## config.mk

```make
export PLATFORM = asap7
export DESIGN_NAME = key_press_sequencer
export DESIGN_NICKNAME = d
export VERILOG_FILES = /design/src/rtl/key_pkg.sv /design/src/rtl/key_cmd_fifo.sv /design/src/rtl/key_press_sequencer.sv
export SDC_FILE = /design/constraint.sdc
export NUM_CORES = 1
export LEC_CHECK = 0
export CAP_MARGIN = 20
export CORE_MARGIN = 2
export CORE_UTILIZATION = 30
export CORNER = WC
export CTS_BUF_LIST = BUFx8_ASAP7_75t_R
export DETAILED_ROUTE_END_ITERATION = 10
export DONT_BUFFER_PORTS = 1
export GPL_ROUTABILITY_DRIVEN = 0
export GPL_TIMING_DRIVEN = 0
export HOLD_SLACK_MARGIN = 15.0
export PLACE_DENSITY = 0.53
export SLEW_MARGIN = 20
export SYNTH_ARGS = -nofsm -noshare
export SYNTH_HDL_FRONTEND = slang
export SYNTH_HIERARCHICAL = 1
export SYNTH_MINIMUM_KEEP_SIZE = 0
export SYNTH_SLANG_ARGS = --single-unit
```

## constraint.sdc

```tcl
# times in ps, capacitances in fF
create_clock -name clk -period 1040 [get_ports clk]
set_input_delay 156 -clock clk [delete_from_list [all_inputs] [get_ports clk]]
set_output_delay 156 -clock clk [all_outputs]
set_load 2 [all_outputs]
```

## src/rtl/key_pkg.sv

```systemverilog
// Shared types for the key press sequencer: key code, 6x7 press matrix,
// sequencer states and the code-to-matrix decoder.
package key_pkg;
  localparam int KEY_COLS = 6;
  localparam int KEY_ROWS = 7;
  localparam int NUM_KEYS = 42;

  typedef logic [5:0] key_code_t;
  typedef logic [KEY_COLS-1:0][KEY_ROWS-1:0] key_matrix_t;
  typedef enum logic [1:0] {IDLE, PRESS, GAP} seq_state_e;

  // Bit index col*7+row equals the code itself because rows are the inner
  // dimension; codes >= 42 shift out and decode to an all-zero matrix.
  function automatic key_matrix_t code_to_matrix(input key_code_t code);
    logic [NUM_KEYS-1:0] w_flat;
    w_flat = NUM_KEYS'(1) << code;
    return key_matrix_t'(w_flat);
  endfunction
endpackage

```

## src/rtl/key_cmd_fifo.sv

```systemverilog
// Small synchronous FIFO for queued key codes, with a flush for abort.
module key_cmd_fifo
  import key_pkg::*;
#(
  parameter int DEPTH = 8
) (
  input  logic                   clk,
  input  logic                   rst_n,
  input  logic                   push,
  input  logic                   pop,
  input  logic                   flush,
  input  key_code_t              wdata,
  output key_code_t              rdata,
  output logic                   full,
  output logic                   empty,
  output logic [$clog2(DEPTH):0] count
);
  localparam int AW = $clog2(DEPTH);

  key_code_t       r_mem [DEPTH];
  logic [AW-1:0]   r_wptr, r_rptr;
  logic [AW:0]     r_count;
  logic            w_push, w_pop;

  assign full   = (r_count == (AW+1)'(DEPTH));
  assign empty  = (r_count == '0);
  assign count  = r_count;
  assign rdata  = r_mem[r_rptr];
  assign w_push = push && !full;
  assign w_pop  = pop && !empty;

  always_ff @(posedge clk) begin
    if (w_push && !flush) r_mem[r_wptr] <= wdata;
  end

  always_ff @(posedge clk or negedge rst_n) begin
    if (!rst_n) begin
      r_wptr  <= '0;
      r_rptr  <= '0;
      r_count <= '0;
    end else if (flush) begin
      r_wptr  <= '0;
      r_rptr  <= '0;
      r_count <= '0;
    end else begin
      if (w_push) r_wptr <= r_wptr + 1'b1;
      if (w_pop)  r_rptr <= r_rptr + 1'b1;
      case ({w_push, w_pop})
        2'b10:   r_count <= r_count + 1'b1;
        2'b01:   r_count <= r_count - 1'b1;
        default: r_count <= r_count;
      endcase
    end
  end
endmodule

```

## src/rtl/key_press_sequencer.sv

```systemverilog
// Turns queued key codes into timed press/gap events on the 6x7 key matrix
// driving the payphone keyboard emulator.
module key_press_sequencer
  import key_pkg::*;
#(
  parameter int PRESS_CYCLES = 2_000_000,
  parameter int GAP_CYCLES   = 1_500_000,
  parameter int FIFO_DEPTH   = 8
) (
  input  logic                        clk,
  input  logic                        rst_n,
  input  logic                        cmd_valid,
  output logic                        cmd_ready,
  input  logic [5:0]                  cmd_key,
  input  logic                        abort,
  output logic [5:0][6:0]             state,
  output logic                        busy,
  output logic                        err_pulse,
  output logic [$clog2(FIFO_DEPTH):0] fifo_count
);
  localparam int MAX_CYC = (PRESS_CYCLES > GAP_CYCLES) ? PRESS_CYCLES : GAP_CYCLES;
  localparam int TW      = $clog2(MAX_CYC + 1);
  localparam logic [TW-1:0] PRESS_LOAD = TW'(PRESS_CYCLES - 1);
  localparam logic [TW-1:0] GAP_LOAD   = TW'(GAP_CYCLES - 1);

  seq_state_e  r_fsm;
  key_matrix_t r_state;
  logic [TW-1:0] r_timer;
  logic        r_err;
  logic        w_full, w_empty, w_legal, w_xfer, w_push, w_pop;
  key_code_t   w_head;

  assign w_legal = (cmd_key < 6'(NUM_KEYS));
  assign w_xfer  = cmd_valid && !w_full && !abort;
  assign w_push  = w_xfer && w_legal;
  // A pop only happens where a new press can start: from IDLE or at gap end.
  assign w_pop   = !abort && !w_empty &&
                   ((r_fsm == IDLE) || ((r_fsm == GAP) && (r_timer == '0)));

  key_cmd_fifo #(.DEPTH(FIFO_DEPTH)) u_fifo (
    .clk   (clk),
    .rst_n (rst_n),
    .push  (w_push),
    .pop   (w_pop),
    .flush (abort),
    .wdata (cmd_key),
    .rdata (w_head),
    .full  (w_full),
    .empty (w_empty),
    .count (fifo_count)
  );

  always_ff @(posedge clk or negedge rst_n) begin
    if (!rst_n) begin
      r_fsm   <= IDLE;
      r_state <= '0;
      r_timer <= '0;
      r_err   <= 1'b0;
    end else begin
      r_err <= w_xfer && !w_legal;
      if (abort) begin
        r_fsm   <= GAP;
        r_timer <= GAP_LOAD;
        r_state <= '0;
      end else begin
        case (r_fsm)
          IDLE: if (w_pop) begin
            r_state <= code_to_matrix(w_head);
            r_timer <= PRESS_LOAD;
            r_fsm   <= PRESS;
          end
          PRESS: if (r_timer == '0) begin
            r_state <= '0;
            r_timer <= GAP_LOAD;
            r_fsm   <= GAP;
          end else begin
            r_timer <= r_timer - 1'b1;
          end
          GAP: if (r_timer != '0) begin
            r_timer <= r_timer - 1'b1;
          end else if (w_pop) begin
            r_state <= code_to_matrix(w_head);
            r_timer <= PRESS_LOAD;
            r_fsm   <= PRESS;
          end else begin
            r_fsm <= IDLE;
          end
          default: r_fsm <= IDLE;
        endcase
      end
    end
  end

  assign state     = r_state;
  assign err_pulse = r_err;
  assign cmd_ready = !w_full;
  assign busy      = (r_fsm != IDLE) || !w_empty;
endmodule

```

Word-level counts from Yosys, hierarchy flattened
Memories as Yosys holds them, arrays and structs flattened.
Index checks and enable logic that the tools add are counted.
Operators by class
  mux-type cells: 24
  $add $sub $neg: 5
  reductions and logical operators: 27
  $lt $le $gt $ge: 1
  shift operators: 1
  equal/unequal tests: 8
Operators by type and width (count)
  $mux W42: 4
  $pmux W42 S3: 1
  $mux W21: 4
  $pmux W21 S3: 1
  $shl A1 B6 Y42 const A: 1
  $logic_not A21 Y1: 1
  $reduce_bool A21 Y1: 1
  $sub A21 B1 Y21 const B: 1
  $mux W3: 4
  $logic_and A1 B1 Y1: 10
  $mux W2: 4
  $pmux W4 S2: 1
  $add A3 B1 Y3 const B: 2
  $lt A6 B6 Y1 const B: 1
  $ne A3 B3 Y1 const B: 2
  $pmux W2 S3: 1
  $reduce_and A3 Y1: 2
  $reduce_bool A2 Y1: 3
  $add A4 B1 Y4 const B: 1
  $eq A2 B1 Y1 const B: 2
  $eq A2 B2 Y1 const B: 2
  $eq A4 B4 Y1 const B: 1
  $logic_not A1 Y1: 4
  $logic_not A4 Y1: 1
  8 further kinds: 11
Word-level totals
  memories kept: 1
  memory bits (writable): 48
  register bits after elaboration: 76
  output and inout port bits: 49
  logic and storage cells: 79
Memories
  u_fifo.r_mem: words 8, width 6, read ports 1, clocked after memory_dff 0, wr ports 1, RTL line key_cmd_fifo.sv:20  | key_code_t r_mem [DEPTH];

Logic depth before layout (Yosys ltp)
Gate-level depths: netlist of run 1.
  depth in word-level cells: 9
  mapped depth: 15
  depth with buffers taken out: 13

Hierarchy
The synthesis of run 1 kept the hierarchy.
By module, submodules not included
  key_press_sequencer: seq. area each 25.019 sq um, instances 1, cells an instance 427, area each 58.539 sq um
  key_cmd_fifo: seq. area each 17.788 sq um, instances 1, cells an instance 319, area each 41.918 sq um

Least setup slack after synthesis of run 1
OpenSTA, ideal clock, no wires.
  path kind: flip-flop to flip-flop
  from: reg r_timer[13]
  to: reg u_fifo.r_count[1], in the netlist u_fifo/count[1]
  setup time: 32.5 ps
  arrival time: 589.1 ps
  path slack: 418.5 ps
  stages on the path, launching flop included: 14
  buffers on the path: 2
  data required time: 1007.5 ps
  clock period less this slack: 621.5 ps
  cell sequence: DFFASRHQNx1 AND4x1 AND5x1 AO21x2 NAND2x2 INVx2 INVx1 OR2x6 BUFx12f NOR2x1 FAx1 INVx1 OA211x2 BUFx6f
On the way
  word-level cells in the longest chain between the ends: 8
RTL lines
  from (decl): RTL line key_press_sequencer.sv:28  | logic [TW-1:0] r_timer;
  from (signal assigned): RTL line key_press_sequencer.sv:77  | r_timer <= r_timer - 1'b1;
  from (signal assigned): RTL line key_press_sequencer.sv:80  | r_timer <= r_timer - 1'b1;
  $logic_not A21 Y1 *: RTL line key_press_sequencer.sv:38  | ((r_fsm == IDLE) || ((r_fsm == GAP) && (r_timer == '0)));
  $logic_and A1 B1 Y1 *: RTL line key_press_sequencer.sv:38
  $logic_or A1 B1 Y1 *: RTL line key_press_sequencer.sv:38
  $logic_and A1 B1 Y1 *: RTL line key_press_sequencer.sv:37  | assign w_pop = !abort && !w_empty &&
  via w_pop: RTL line key_press_sequencer.sv:30  | logic w_full, w_empty, w_legal, w_xfer, w_push, w_pop;
  $logic_and A1 B1 Y1 *: RTL line key_cmd_fifo.sv:30  | assign w_pop = pop && !empty;
  $eq A2 B1 Y1 / $eq A2 B2 Y1 (equally long branches): RTL line key_cmd_fifo.sv:48  | case ({w_push, w_pop})
  $pmux W4 S2: RTL line key_cmd_fifo.sv:48
  $mux W4: RTL line key_cmd_fifo.sv:41  | end else if (flush) begin
  to (signal assigned): RTL line key_cmd_fifo.sv:49  | 2'b10: r_count <= r_count + 1'b1;
  to (signal assigned): RTL line key_cmd_fifo.sv:50  | 2'b01: r_count <= r_count - 1'b1;
  to (signal assigned): RTL line key_cmd_fifo.sv:51  | default: r_count <= r_count;
  to (decl): RTL line key_cmd_fifo.sv:22  | logic [AW:0] r_count;
The timed path passes the listed nets; every way through them passes the cells marked *.
A chain may end at the register's enable or synchronous reset.

Worst setup path after layout of run 1
Same ends and word-level chain as after synthesis.

==> key figures, run 1 <==
Outcome
  – Outcome: finished, final reports clean

Layout
  – Most frequent cells in the layout: 100 x INVx1, 76 x DFFASRHQNx1, 76 x TIEHIx1
  – Commonest non-fill, non-tap cell in the layout: INVx1
  – Fin util: 34.3%
  – Layout Cells excl Fill: between 900 and 1000
  – Nets@finish: between 800 and 900
  – P&R area growth vs syn: 12.3%
  – Design Area, Final: between 100 and 150 um2
  – Multi-input gate area: just under 50 um2
  – Register area: 42.8 um2
  – # fillers: 1574
  – Layout cell share with drive strength beyond 1: between 20% and 30%
  – Antenna diodes: 0

Placement
  – Placed Area: between 100 and 150 um2
  – Post-Place Cells: about 950
  – Port bufs: 0
  – HPWL Detailed: around 1600 um

Yosys
  – Post-synthesis area per instance: roughly 0.13 um2
  – Register area share after synthesis: 42.6%
  – Syn Inst Count: between 700 and 800
  – Synth unique cells: 46
  – Mapped cell area: ~100 um2
  – Yosys Warn Count: 33
  – #FFs+latches synth: 124

Power and ir drop
  – Maximum VDD drop: ~0.83 mV
  – Power Density: between 2000 and 2500 nW/um2
  – Leak: around 1.3 uW
  – Final Power: 261 uW

Critical path
  – CP endpoint kind: flop
  – Reg2reg start: r_timer[13]
  – Peak per-stage delay on the critical path: roughly 120 ps
  – CP Cell Sequence: AND4x1 -> AND5x1 -> AO21x2 -> NAND2x2 -> INVx2 -> INVx1 -> OR2x6 -> BUFx12f -> NOR2x1 -> FAx1 -> INVx1 -> OA211x2 -> BUFx6f
  – CP Launch Type: flop
  – Reg2Reg Depth: 13
  – CP dominant cell by count: INVx1
  – WS Path Type: reg2reg
  – Slowest stage cell on the critical path: DFFASRHQNx1
  – Worst path required time: ~1100 ps
  – CP max FO: 8
  – Arrival time at the worst endpoint: approximately 740 ps
  – R2R Setup Slk: 360 ps
  – Critical R2R Capture: u_fifo/count[1]

Drt
  – DRT Wirelength: around 2200 um
  – Wire length on M4: between 150 and 200 um
  – M2 Wirelength: 972 um
  – Drc violations: 0
  – ANT nets after route: 0
  – Total number of vias: roughly 7000
  – Vias per Instance: ~7.0
  – Wire length on M3: a little over 1000 um
  – WL/cell: between 2 and 2.5 um
  – DR iter-0 viols: 191
  – Pre-antenna DRT Iters: 4

Clocking
  – Number of CTS-inserted buffers: 17
  – Worst skew pair latency: between 90 and 100 ps
  – Post-cts resize count: 0
  – H-tree depth: 4
  – Root Buffer: BUFx8
  – CTS tree: done
  – Post-CTS setup repair buffer count: 0
  – # hold bufs at CTS: 0
  – Longest Clk Path Bufs: 2
  – Clock transition at the registers of the reported paths: between 20 and 25 ps
  – CTS sink cnt: approximately 120

Floorplan
  – Ports: a little under 60
  – Row count: 67
  – Die width: between 20 and 25 um
  – Core box area: approximately 330 um2
  – Starting Density: 30.5%
  – Die Height: around 22 um
  – Full die area: slightly below 500 um2

STA
  – Tcrit/Tclk final: about two thirds
  – Final min period: 680 ps
  – Final setup vio count: 0
  – Max Clk Rate: ~1500 MHz
  – Clk_skew: just under 7 ps
  – Final Hold Viols: 0
  – RSZ-0062 raised after global routing: false
  – Max-slew violations: 0
  – Fin Setup TNS: 0 ps
  – Relative slew slack: 65.5%
  – Worst-Margin Slew: around 110 ps

Global route
  – Gr ovfl total: 0
  – Vias in the first global route: 6049
  – First-pass GRT wire length: about 3400 um
  – Largest net degree at the start of global routing: slightly below 80
  – Total track usage: around 5.4%

Job
  – # Max-Cap Violations: 0

Min path
  – Hold crit path type: in2async
-- per-layer routing --
metal  up-vias  global-route usage, %
M7           -                      0
M6           0                      0
M5           2                   1.55
M4          49                   1.76
M3         320                   9.77
M2        3924                   13.1
M1        2649                      -
-- layout make-up --
type                            instances  share of cell area [%]
Clock buffer                           17                    2.64
Sequential cell                       124                    37.9
Clock inverter                         15                    1.98
Buffer                                 47                    4.47
Inverter                              101                    3.94
Tap cell                              134                    3.46
Multi-Input combinational cell        472                    42.6
Tie cell                               76                    2.95
-- where the power goes --
part | switching (uW) | total, uW | internal, uW
Combinational | 31.8 | 58.0 | 25.3
Sequential | 5.97 | 103 | 96.7
Clock | 50.2 | 99.9 | 49.6
Total | 88.0 | 261 | 171
-- synth_stat cells, drive strengths merged --
library cell	instances	area [um2]
NOR3	1	0.160
AO21	59	5.22
NOR2	40	3.56
AO221	2	0.292
AND3	22	2.07
BUF	47	5.04
XOR2	1	0.160
AOI211	1	0.175
AO22	2	0.262
OA31	1	0.219
OA211	26	3.03
AND2	24	2.10
OAI21	51	5.95
OR3	24	2.10
OAI22	1	0.146
DFFASRHQN	76	28.8
FA	1	0.204
XNOR2	9	1.46
DFFHQN	48	14.0
AND5	6	0.875
NAND3	2	0.321
AND4	16	1.66
TIEHI	2	0.0875
OR2	15	1.49
INV	101	4.45
OR4	38	3.88
AO32	4	0.467
NAND2	68	6.07
AOI21	9	1.05
OA21	39	3.98
OR5	10	1.18
-- sequential cells by signal (all words and copies together) (netlist names) --
name	count
err_pulse	1
r_fsm	2
r_timer	21
state	42
u_fifo/count	4
u_fifo/r_mem	48
u_fifo/r_rptr	3
u_fifo/r_wptr	3
-- cells by family (layout without fill, tap and decap cells) --
kind of cell / after synthesis / in the layout / synth area share, %
AND/OR/NAND/NOR: 266 / 266 / 25.3
XOR/XNOR: 10 / 10 / 1.61
AO/OA/AOI/OAI: 195 / 195 / 20.7
adder cells (fa/ha/maj): 1 / 1 / 0.203
other: 2 / 76 / 0.0871
buffers and inverters: 148 / 180 / 9.45
flip-flops: 124 / 124 / 42.6
-- critical path: cells and delay by family, from the launching register on --
| kind | cells | cell delay, ps |
|---|---|---|
| and+or+nand+nor | 5 | 231 |
| buffers and inverters | 5 | 137 |
| DFF | 1 | 119 |
| adders and majority gates | 1 | 63 |
| AOI/OAI and AO/OA | 2 | 96 |
-- stage by stage --
stage	setup slack [ps]	hold WS [ps]
floorplan	418	73.3
global placement	367	76.5
detailed placement	368	78.0
CTS	363	33.6
global route	339	31.5
finish	360	37.1
-- worst max-delay path by stage --
stage | start | to
after floorplan | r_timer[13] | u_fifo/count[1]
after global placement | r_timer[13] | u_fifo/count[1]
after detailed placement | r_timer[13] | u_fifo/count[2]
after CTS | r_timer[13] | u_fifo/count[1]
after global routing | r_timer[13] | u_fifo/count[1]
final | r_timer[13] | u_fifo/count[1]
Note: power is estimated with default switching activity, not from simulation.
==> run 2, diff against run 1 <==
Settings changed: PLACE_DENSITY 0.53 to 0.55.
Clock period 1040 ps to 605 ps, I/O delays scaled along.
==> key figures, run 2 (synthesized netlist as in run 1, its figures left out) <==
Placement
  – Post-Place Cells: about 950
  – Pre-CTS setup slack: -49.1 ps
  – Port bufs: 0
  – HPWL Detailed: ~1600 um

Power and ir drop
  – Power Density: between 3000 and 4000 nW/um2
  – Sw Share: between 30 and 40%
  – Cell Int Power: between 200 and 300 uW
  – Maximum VDD drop: roughly 1.5 mV
  – Final Power: between 400 and 500 uW
  – Seq pwr share: around two fifths
  – Net switching power: around 160 uW
  – Leak: roughly 1.4 uW
  – Comb power frac: between 20% and 30%
  – Clk pwr share: between 30% and 40%

STA
  – Final min period: 583 ps
  – Max-slew violations: 0
  – Setup WS post-layout: between 20 and 25 ps
  – Hold_ws: 19.6 ps
  – Worst-Margin Slew: ~170 ps
  – Final setup vio count: 0
  – Final Hold Viols: 0
  – Relative slew slack: 48.0%
  – Max Clk Rate: roughly 1700 MHz
  – Clk_skew: roughly 6 ps
  – RSZ-0062 raised after global routing: false
  – Tcrit/Tclk final: 96.4%

Critical path
  – CP Launch Type: flop
  – Worst path required time: ~660 ps
  – CP endpoint kind: flop
  – WS Path Type: reg2reg
  – Arrival time at the worst endpoint: about 640 ps
  – CP max FO: 10

Clocking
  – Clock transition at the registers of the reported paths: between 20 and 30 ps
  – CTS tree: done
  – Worst skew pair latency: a little over 90 ps
  – Number of CTS-inserted buffers: 17
  – Root Buffer: BUFx8
  – CTS sink cnt: around 120
  – H-tree depth: 4
  – Longest Clk Path Bufs: 2

Drt
  – Vias per Instance: around 6.9
  – Total number of vias: between 7000 and 8000
  – Wire length on M4: about 160 um
  – Wire length on M3: 1110 um
  – Pre-antenna DRT Iters: 4
  – DRT Wirelength: about 2300 um
  – M2 Wirelength: 956 um
  – DR iter-0 viols: 136
  – Drc violations: 0
  – ANT nets after route: 0
  – WL/cell: 2.21 um

Floorplan
  – Die width: 22.3 um
  – Full die area: approximately 500 um2
  – Die Height: around 22 um
  – Core box area: roughly 330 um2
  – Ports: 59
  – Starting Density: a little over 30%
  – Row count: 67

Layout
  – Antenna diodes: 0
  – Flip-flop count of the largest register after layout: between 40 and 50
  – Layout Cells excl Fill: around 1000
  – Nets@finish: 891
  – Register area: between 40 and 50 um2
  – Commonest non-fill, non-tap cell in the layout: INVx1
  – Multi-input gate area: between 40 and 50 um2
  – Layout cell share with drive strength beyond 1: about 28%
  – P&R area growth vs syn: 15.9%
  – Most frequent cells in the layout: 97 x INVx1, 76 x DFFASRHQNx1, 76 x TIEHIx1
  – # fillers: between 1500 and 2000
  – Largest Register: u_fifo/r_mem

Global route
  – Largest net degree at the start of global routing: between 70 and 80
  – Gr ovfl total: 0
  – Total track usage: 5.49%
  – Vias in the first global route: 6394
  – First-pass GRT wire length: approximately 3500 um

Job
  – # Max-Cap Violations: 0

Min path
  – Hold crit path type: in2async

Outcome
  – Outcome: finished, final reports clean
## run 2: stage by stage
stage,TNS [ps],instance area [um2],utilization (%)
final,0,116,35.4
after global routing,0,116,35.4
after detailed placement,-554,108,32.7
after CTS,0,115,35.0
after floorplan,-1.25,104,-
after global placement,-517,108,32.7
## run 2: worst max-delay path, stage by stage, from the launching register on
cell and delay [ps]:
DFFASRHQNx1 94, BUFx5 56, INVx2 28, OA211x2 65
AO21x1 35, OA21x2 37, BUFx2 44, INVx1 37
AND2x2 44, NAND2x1 23, OR4x1 69, OAI21x1 15
## run 2: timing repair
item	CTS	global route
setup buffers	18	15
setup endpoints to repair	37	29
hold buffers	10	0
pin swaps	3	8
hold endpoints to repair	126	0
## run 2: power by group through the flow
stage	logic [uW]	clock network, uW	registers, uW
2_1_floorplan	87.4	0	180
3_3_place_gp	98.6	0	181
3_5_place_dp	98.7	0	181
4_1_cts	106	176	175
5_1_grt	114	183	176
6_report	107	173	175
## run 2: metal layers
| layer | vias up | GRT usage, % | share of wire (%) |
|---|---|---|---|
| M7 | - | 0 | 0 |
| M6 | 0 | 0 | 0 |
| M5 | 0 | 1.21 | 1.9 |
| M4 | 52 | 1.84 | 7.0 |
| M3 | 301 | 11.0 | 49 |
| M2 | 3972 | 12.6 | 42 |
| M1 | 2731 | - | - |
## run 2: area by class of cell
| type | instances | area share, % |
|---|---|---|
| multi-input cells | 472 | 41.6 |
| tie cells | 76 | 2.85 |
| well taps | 134 | 3.36 |
| plain buffers | 45 | 4.22 |
| clock inverters | 15 | 1.94 |
| clock buffers | 17 | 2.55 |
| flip-flops and latches | 124 | 36.8 |
| inverters | 101 | 3.89 |
| repair buffers | 43 | 2.82 |
## run 2: worst paths after layout
path	slack, ps	endpoint	cells after the start	startpoint
worst max-delay path	22	state[18]	11	u_fifo/r_rptr[0]
worst min-delay path	20	r_timer[5]	1	rst_n
worst max register to register	22	state[18]	11	u_fifo/r_rptr[0]
worst min register to register	77	u_fifo/r_mem[6][3]	1	u_fifo/r_mem[6][3]
max in group asynchronous	529	state[6]	1	rst_n
min in group clk	24	err_pulse	2	cmd_valid
==> run 3, diff against run 2 <==
Clock period 605 ps to 485 ps, I/O delays scaled along.
==> key figures, run 3 (synthesized netlist as in run 1, its figures left out) <==
Layout
  – Flip-flop count of the largest register after layout: between 40 and 50
  – Layout cell share with drive strength beyond 1: a little over a third
  – Layout Cells excl Fill: about 1100
  – Most frequent cells in the layout: 93 x INVx1, 78 x BUFx2, 76 x DFFASRHQNx1, 76 x TIEHIx1, 56 x NAND2x1
  – Commonest non-fill, non-tap cell in the layout: INVx1
  – Largest Register: u_fifo/r_mem
  – Nets@finish: 950
  – P&R area growth vs syn: 24.2%
  – Antenna diodes: 0

Critical path
  – CP max FO: 5
  – CP bufs+invs: 5
  – CP endpoint kind: flop
  – Arrival time at the worst endpoint: 629 ps
  – CP Launch Type: flop
  – WS Path Type: reg2reg
  – CP Cell Sequence: BUFx3 -> AND3x4 -> NAND2x2 -> INVx2 -> OR4x1 -> INVx1 -> INVx2 -> AO21x2 -> OR5x1 -> BUFx6f -> NAND2x1 -> OA21x2
  – Cell family with the largest share of critical-path delay: simple AND/OR/NAND/NOR gates
  – Reg2reg start: u_fifo/count[2]
  – Slowest stage cell on the critical path: DFFASRHQNx1
  – Reg2Reg Depth: 12
  – CP dominant cell by count: INVx2
  – Peak per-stage delay on the critical path: ~99 ps
  – R2R Setup Slk: -72 ps
  – Critical R2R Capture: u_fifo/r_mem[5][3]
  – Worst path required time: around 560 ps

STA
  – RSZ-0062 raised after global routing: true
  – Worst-Margin Slew: ~200 ps
  – Tcrit/Tclk final: 115%
  – Max Clk Rate: between 1500 and 2000 MHz
  – Final setup vio count: 98
  – Relative slew slack: 38.6%
  – Final min period: around 560 ps
  – Max-slew violations: 0
  – Setup WS post-layout: -72.1 ps
  – Clk_skew: 6.26 ps
  – Final Hold Viols: 0

Placement
  – Pre-CTS setup slack: -168 ps
  – Post-Place Cells: about 950
  – Port bufs: 0
  – HPWL Detailed: 1620 um

Power and ir drop
  – Leak: 1.60 uW
  – Maximum VDD drop: between 1.5 and 2 mV
  – Power Density: between 4000 and 5000 nW/um2

Outcome
  – Failing checks: setup timing
  – Outcome: finished, violations left

Drt
  – Pre-antenna DRT Iters: 6
  – Total number of vias: approximately 7400
  – DR iter-0 viols: 169
  – ANT nets after route: 0
  – WL/cell: about 2.3 um
  – DRT Wirelength: ~2400 um
  – Drc violations: 0
  – Vias per Instance: ~6.8

Global route
  – First-pass GRT wire length: 3710 um
  – Total track usage: 5.84%
  – Largest net degree at the start of global routing: 77
  – Gr ovfl total: 0
  – Vias in the first global route: between 6000 and 7000

Clocking
  – Number of CTS-inserted buffers: 17
  – Worst skew pair latency: 92 ps
  – Longest Clk Path Bufs: 2
  – Clock transition at the registers of the reported paths: about 24 ps
  – CTS sink cnt: between 100 and 150
  – H-tree depth: 4
  – Root Buffer: BUFx8
  – CTS tree: done

Floorplan
  – Core box area: approximately 330 um2
  – Ports: ~60
  – Full die area: 497 um2
  – Die Height: about 22 um
  – Die width: 22.3 um
  – Starting Density: a little under a third
  – Row count: 67

Job
  – # Max-Cap Violations: 0

Min path
  – Hold crit path type: in2async
[run 3: timing repair]
item                       in CTS  in global routing
pin swaps                      33                 28
hold buffers                   12                  1
setup endpoints to repair     104                108
hold endpoints to repair      126                  8
cloned                          7                  0
setup buffers                  73                 13
[run 3: worst max-delay path by stage]
stage | cells after the start | to | from
after detailed placement | 14 | u_fifo/count[2] | r_timer[4]
after global routing | 12 | u_fifo/r_mem[5][3] | u_fifo/count[2]
after global placement | 14 | u_fifo/count[2] | r_timer[4]
after floorplan | 14 | u_fifo/count[2] | r_timer[4]
final | 12 | u_fifo/r_mem[5][3] | u_fifo/count[2]
after CTS | 12 | u_fifo/r_mem[5][2] | u_fifo/count[2]
[run 3: worst register-to-register path: stages (launching register included)]
cell,delay (ps)
DFFASRHQNx1,99
BUFx3,40
AND3x4,39
NAND2x2,19
INVx2,14
OR4x1,55
INVx1,19
INVx2,16
AO21x2,48
OR5x1,95
BUFx6f,44
NAND2x1,18
OA21x2,34
[run 3: through the flow]
stage	total power (uW)	util (%)	hold WS (ps)	TNS, ps	cell area [um2]
after floorplan	344	-	44.5	-2895	106
final	601	37.9	18.2	-5363	125
after detailed placement	360	33.3	49.6	-6468	110
after global routing	621	37.9	19.0	-6788	125
after global placement	360	33.3	49.7	-6484	110
after CTS	597	37.3	-13.9	-5217	123
[run 3: report_power, final]
| part | internal (uW) | switching, uW | total, uW |
|---|---|---|---|
| Combinational | 76.3 | 86.9 | 164 |
| Clock | 107 | 111 | 218 |
| Sequential | 207 | 11.1 | 219 |
| Total | 390 | 209 | 601 |
[run 3: layout make-up]
type | instances | area (um2)
fillers | 1601 | 204
multi-input cells | 472 | 50.1
flip-flops and latches | 124 | 42.8
repair buffers | 104 | 9.27
plain buffers | 43 | 5.63
inverters | 101 | 4.68
well taps | 134 | 3.91
tie cells | 76 | 3.32
clock buffers | 17 | 2.97
clock inverters | 15 | 2.04
[run 3: layer usage]
| metal | vias to the layer above | part of all wire, % | global-route usage, % | routed length, um |
|---|---|---|---|---|
| M5 | 0 | 1.3 | 1.14 | 33 |
| M2 | 4210 | 41 | 13.4 | 1020 |
| M4 | 47 | 6.9 | 1.88 | 169 |
| M3 | 324 | 50 | 11.9 | 1230 |
| M6 | 0 | 0 | 0 | 0 |
| M1 | 2848 | - | - | - |
| M7 | - | 0 | 0 | 0 |
